### src/rtl/complete_arbiter.sv
// Round-robin arbiter folding four result producers (ALU0-2, LSU) onto two registered ROB complete ports.
// Optional COMPLETE_ARB_STATS_EN adds saturating conflict/block counters.

module complete_arb_buf #(
  parameter int W = 8
) (
  input  logic         clk,
  input  logic         rst,
  input  logic         load,
  input  logic         grant,
  input  logic [W-1:0] din,
  output logic         valid,
  output logic [W-1:0] dout
);
  // A load in the same cycle as a grant replaces the departing entry.
  always_ff @(posedge clk) begin
    if (rst) begin
      valid <= 1'b0;
      dout  <= '0;
    end else if (load) begin
      valid <= 1'b1;
      dout  <= din;
    end else if (grant) begin
      valid <= 1'b0;
    end
  end
endmodule

module complete_arbiter #(
  parameter int DATA_W = 32,
  parameter int PREG_W = 6,
  parameter int ROB_W  = 4
) (
  input  logic                clk,
  input  logic                rst,
  input  logic [3:0]          src_valid,
  output logic [3:0]          src_ready,
  input  logic [4*DATA_W-1:0] src_pc,
  input  logic [4*DATA_W-1:0] src_data,
  input  logic [4*PREG_W-1:0] src_preg,
  input  logic [4*ROB_W-1:0]  src_rob,
  input  logic [3:0]          src_is_store,
  input  logic                cmp_ready,
  output logic                cmp0_valid,
  output logic [DATA_W-1:0]   cmp0_pc,
  output logic [DATA_W-1:0]   cmp0_data,
  output logic [PREG_W-1:0]   cmp0_preg,
  output logic [ROB_W-1:0]    cmp0_rob,
  output logic                cmp0_is_store,
  output logic                cmp1_valid,
  output logic [DATA_W-1:0]   cmp1_pc,
  output logic [DATA_W-1:0]   cmp1_data,
  output logic [PREG_W-1:0]   cmp1_preg,
  output logic [ROB_W-1:0]    cmp1_rob,
  output logic                cmp1_is_store
`ifdef COMPLETE_ARB_STATS_EN
  ,
  output logic [15:0]         stat_conflict_cnt,
  output logic [15:0]         stat_block_cnt
`endif
);
  typedef struct packed {
    logic [DATA_W-1:0] pc;
    logic [DATA_W-1:0] data;
    logic [PREG_W-1:0] preg;
    logic [ROB_W-1:0]  rob;
    logic              is_store;
  } ent_t;

  ent_t [3:0] src_ent, buf_ent;
  logic [3:0] buf_valid, grant;
  logic [1:0] rr_ptr, idx, g0_idx, g1_idx, last_idx;
  logic       g0_vld, g1_vld;
  ent_t       cmp0_q, cmp1_q;

  assign src_ready = ~buf_valid | grant;

  for (genvar i = 0; i < 4; i++) begin : g_src
    assign src_ent[i] = {src_pc[i*DATA_W +: DATA_W], src_data[i*DATA_W +: DATA_W],
                         src_preg[i*PREG_W +: PREG_W], src_rob[i*ROB_W +: ROB_W],
                         src_is_store[i]};
    complete_arb_buf #(.W($bits(ent_t))) u_buf (
      .clk   (clk),
      .rst   (rst),
      .load  (src_valid[i] & src_ready[i]),
      .grant (grant[i]),
      .din   (src_ent[i]),
      .valid (buf_valid[i]),
      .dout  (buf_ent[i])
    );
  end

  // First two buffered sources found scanning from rr_ptr win ports 0 and 1.
  always_comb begin
    grant  = '0;
    g0_vld = 1'b0;
    g1_vld = 1'b0;
    g0_idx = '0;
    g1_idx = '0;
    idx    = '0;
    for (int k = 0; k < 4; k++) begin
      idx = rr_ptr + 2'(k);
      if (cmp_ready && buf_valid[idx]) begin
        if (!g0_vld) begin
          g0_vld = 1'b1;
          g0_idx = idx;
        end else if (!g1_vld) begin
          g1_vld = 1'b1;
          g1_idx = idx;
        end
      end
    end
    if (g0_vld) grant[g0_idx] = 1'b1;
    if (g1_vld) grant[g1_idx] = 1'b1;
  end

  assign last_idx = g1_vld ? g1_idx : g0_idx;

  always_ff @(posedge clk) begin
    if (rst) begin
      rr_ptr     <= '0;
      cmp0_valid <= 1'b0;
      cmp1_valid <= 1'b0;
      cmp0_q     <= '0;
      cmp1_q     <= '0;
    end else begin
      cmp0_valid <= g0_vld;
      cmp1_valid <= g1_vld;
      if (g0_vld) begin
        rr_ptr <= last_idx + 2'd1;
        cmp0_q <= buf_ent[g0_idx];
      end
      if (g1_vld) cmp1_q <= buf_ent[g1_idx];
    end
  end

  assign {cmp0_pc, cmp0_data, cmp0_preg, cmp0_rob, cmp0_is_store} = cmp0_q;
  assign {cmp1_pc, cmp1_data, cmp1_preg, cmp1_rob, cmp1_is_store} = cmp1_q;

`ifdef COMPLETE_ARB_STATS_EN
  always_ff @(posedge clk) begin
    if (rst) begin
      stat_conflict_cnt <= '0;
      stat_block_cnt    <= '0;
    end else begin
      if (cmp_ready && ($countones(buf_valid) > 2) && stat_conflict_cnt != 16'hFFFF)
        stat_conflict_cnt <= stat_conflict_cnt + 16'd1;
      if (!cmp_ready && (|buf_valid) && stat_block_cnt != 16'hFFFF)
        stat_block_cnt <= stat_block_cnt + 16'd1;
    end
  end
`else
  // statistics counters compiled out
`endif
endmodule

### config.mk
export PLATFORM = asap7
export DESIGN_NAME = complete_arbiter
export DESIGN_NICKNAME = d
export VERILOG_FILES = /design/src/rtl/complete_arbiter.sv
export SDC_FILE = /design/constraint.sdc
export NUM_CORES = 1
export LEC_CHECK = 0
export BUFFER_PORTS_ARGS = -buffer_cell BUFx4_ASAP7_75t_R
export CORE_UTILIZATION = 35
export CORNER = BC
export CTS_BUF_LIST = BUFx4_ASAP7_75t_R
export CTS_CLUSTER_DIAMETER = 25
export DETAILED_ROUTE_END_ITERATION = 6
export GPL_ROUTABILITY_DRIVEN = 0
export PLACE_DENSITY = 0.57
export SYNTH_ARGS = -nofsm -noshare
export SYNTH_HDL_FRONTEND = slang
export SYNTH_SLANG_ARGS = --single-unit
export TNS_END_PERCENT = 5
### constraint.sdc
# times in ps, capacitances in fF
create_clock -name clk -period 430 [get_ports clk]
set_clock_uncertainty 10 [all_clocks]
set_input_delay 21.5 -clock clk [delete_from_list [all_inputs] [get_ports clk]]
set_output_delay 21.5 -clock clk [all_outputs]
set_load 0.5 [all_outputs]
==> results.cfg <==
[run_status]
status = completed

[detailed_routing]
drt_pre_antenna_iters = 5
dr_total_vias = 36300
route.detailed.drc = 0
m3_length_mm = 6.71
ant_nets = 0
route.detailed.wl_per_inst_um = 2.90
detail_route.wirelength.m2_mm = 4.79
postRouteWirelength_mm = 13.7
drt-initial-drc-count = 660
m4_wirelength_mm = 1.63
detail_route.vias_per_cell = 7.67

[cts]
cts_num_sinks = 458
clock_tree_from_tritoncts = done
clock_latency_ps = 81
cts.path.max_buffers = 3
clk_transition_reported_paths_ps = 13
total_clock_buffers_created_by_cts = 85
ctsRootBufferMaster = BUFx4_ASAP7_75t_R
ctsHtreeMaxLevel = 3

[floorplan]
die_area_mm2 = 0.00116
die_h_um = 34.1
initial_cell_density_of_the_core_pct = 35.3
core_mm2 = 0.00102
chipWidth_um = 34.1
io_pins = 463
fp-row-count = 118

[yosys]
synth_seq_area_share_pct = 37.0
netlist.area_leader.share_pct = 37.0
netlist_instances = 2599
yosys.cell_types.count = 31
syn_area_per_cell_um2 = 0.139
synth_ff_type = DFFHQNx1_ASAP7_75t_R
mappedNetlistArea_um2 = 361
synth_seq_cells = 458
synthDominantAreaCellType = DFFHQNx1_ASAP7_75t_R
synth-async-reset-ratio_pct = 0
yosysWarningCount = 1
post_synth_main_area_contributors = DFFHQNx1_ASAP7_75t_R, AOI221x1_ASAP7_75t_R, AO21x1_ASAP7_75t_R
synth_nets = 2906

[sta]
setup-violations-final = 0
final_min_period_over_clock_period_pct = 97.9
setup_repair_after_global_routing_missed_its_margin = true
worst_hold_slack_ps = 4.52
report.final.hold_viol_count = 0
max_freq_mhz = 2370
slew-limit-headroom_pct = 10.9
maxSlewViolCount = 0
worstMarginPinSlew_ps = 285
min_period_ps = 421
setup-tns-final_ps = 0

[finish]
final_net_count = 4685
final_layout_size_suffix_gt1_share_pct = 51.2
leading_cell_types_in_the_layout_fill_and_taps_excluded = BUFx2_ASAP7_75t_R, BUFx4_ASAP7_75t_R, DFFHQNx1_ASAP7_75t_R
finish.instance_area_um2 = 524
area_delta_synth_final_pct = 45.0
antenna_diode_instance_count = 0
fillCellCount = 4833
layout.cells.most_common = BUFx2_ASAP7_75t_R

[global_routing]
overflow = 0
grt_start_max_net_pins = 94
gr-usage-all-layers_pct = 12.7
grt_first_pass_wirelength_mm = 18.2
grt_pass1_vias = 30200

[worst_setup_path]
critPathMaxStageDelay_ps = 44
path_buf_inv = 3
start_kind = register
r2r_slack_ps = 20
worst-setup-path-type = register to output port
crit-reg2reg-launch = rr_ptr[0]$_SDFFE_PP0P_
critPathArrivalTime_ps = 390
endpoint_kind = output port
worstPathCellList = BUFx3 > NAND2x1 > OA211x2 > AOI21x1 > AO221x2 > AND2x6 > OA21x2 > OAI21x1 > BUFx6f > BUFx4
worst_ep_required_time_ps = 399
critPathMaxFanout = 34
critical_path.slowest_cell = DFFHQNx1_ASAP7_75t_R
crit_family = compound AO/OA/AOI/OAI gates
crit_start = rr_ptr[0]$_SDFFE_PP0P_

[power_and_ir_drop]
cellLeakagePower_nw = 286
power_density_mw_per_mm2 = 19700
ir_drop_v = 0.0147

[placement]
place.port_buffers = 462
dp_hpwl_mm = 8.16
placed_area_um2 = 404

[min_path]
holdCritStartpoint = src_data[29]
worstHoldPathType = input pin to register

[run]
maxCapViolations = 0
per-stage QoR:
step | instances | setup WS (ps) | power [mW] | util, %
global route | 4730 | -5.87 | 10.6 | 51.3
detailed placement | 3133 | 47.4 | 8.38 | 39.5
global placement | 3133 | 52.7 | 8.35 | 39.5
floorplan | 2599 | 111 | 7.24 | -
finish | 4730 | 8.87 | 10.3 | 51.3
CTS | 3934 | -7.39 | 9.90 | 45.6
timing repair:
item / 4_1_cts / 5_1_grt
setup buffers: 1 / 7
endpoints found under the setup margin: 4 / 3
pin swaps: 1 / 3
cloned: 1 / 0
hold buffers: 656 / 789
resized for setup: 2 / 4
hold endpoints to repair: 333 / 322
per-layer routing:
layer / track usage (%) / share of wire (%)
M7: 0.0239 / 0
M6: 0 / 0.015
M5: 3.64 / 4.2
M4: 3.60 / 12
M3: 25.5 / 49
M2: 29.1 / 35
flip-flops by register name (all words and copies together), names as in the netlist, 2 cells and up:
name	flops
cmp0_rob	4
cmp0_preg	6
cmp1_preg	6
cmp1_pc	32
cmp0_data	32
cmp0_pc	32
rr_ptr	2
cmp1_rob	4
cmp1_data	32
g_src.u_buf.valid	4
g_src.u_buf.dout	300
tightest hold or removal path, cell delays in order:
cell and delay, ps:
BUFx2_ASAP7_75t_R 11, BUFx4_ASAP7_75t_R 17, BUFx2_ASAP7_75t_R 13, NOR2x1_ASAP7_75t_R 7, BUFx2_ASAP7_75t_R 13, AOI221x1_ASAP7_75t_R 9
BUFx2_ASAP7_75t_R 14
kinds of logic (layout without fill, tap and decap cells):
logic type / after synthesis / after routing / synth area share (%)
compound gates: 953 / 953 / 37.0
simple gates: 716 / 717 / 17.4
buf+inv: 469 / 2303 / 8.52
flops: 458 / 458 / 37.0
xor+xnor: 3 / 3 / 0.133
cell type report:
class	instances	area, um^2	area share, %
Multi-Input combinational cell	1673	198	37.7
Clock inverter	21	1.36	0.259
Inverter	162	7.16	1.37
Clock buffer	122	12.5	2.38
Tap cell	296	8.63	1.65
Sequential cell	458	134	25.5
Timing Repair Buffer	1998	163	31.1
path summary, 6_finish.rpt:
check / endpoint / cells past startpoint
min reg2reg: cmp0_rob[0]$_SDFFE_PP0P_ / 2
min: g_src[0].u_buf.dout[40]$_SDFFE_PP0P_ / 7
max reg2reg: g_src[2].u_buf.dout[44]$_SDFFE_PP0P_ / 12
max: src_ready[2] / 10
synth_stat cells (2+ instances only):
library cell / number
OR2x2_ASAP7_75t_R: 2
BUFx2_ASAP7_75t_R: 269
BUFx6f_ASAP7_75t_R: 10
OA211x2_ASAP7_75t_R: 87
AO211x2_ASAP7_75t_R: 3
BUFx4f_ASAP7_75t_R: 6
AOI221x1_ASAP7_75t_R: 376
AOI21x1_ASAP7_75t_R: 84
OR3x1_ASAP7_75t_R: 151
NOR2x1_ASAP7_75t_R: 303
AOI211x1_ASAP7_75t_R: 3
AND3x1_ASAP7_75t_R: 229
AO22x1_ASAP7_75t_R: 2
NAND2x2_ASAP7_75t_R: 2
INVx1_ASAP7_75t_R: 162
OAI21x1_ASAP7_75t_R: 5
XNOR2x2_ASAP7_75t_R: 2
AO21x1_ASAP7_75t_R: 385
AND4x1_ASAP7_75t_R: 2
OA21x2_ASAP7_75t_R: 4
AND5x1_ASAP7_75t_R: 2
BUFx3_ASAP7_75t_R: 22
NAND2x1_ASAP7_75t_R: 11
DFFHQNx1_ASAP7_75t_R: 458
AND2x2_ASAP7_75t_R: 13
report_power, final:
group	leakage, nW	switching [mW]	internal, mW
clock	10.1	0.650	0.685
combinational	202	3.22	2.91
sequential	73.8	0.407	2.44
(Power assumes the default switching activity.)
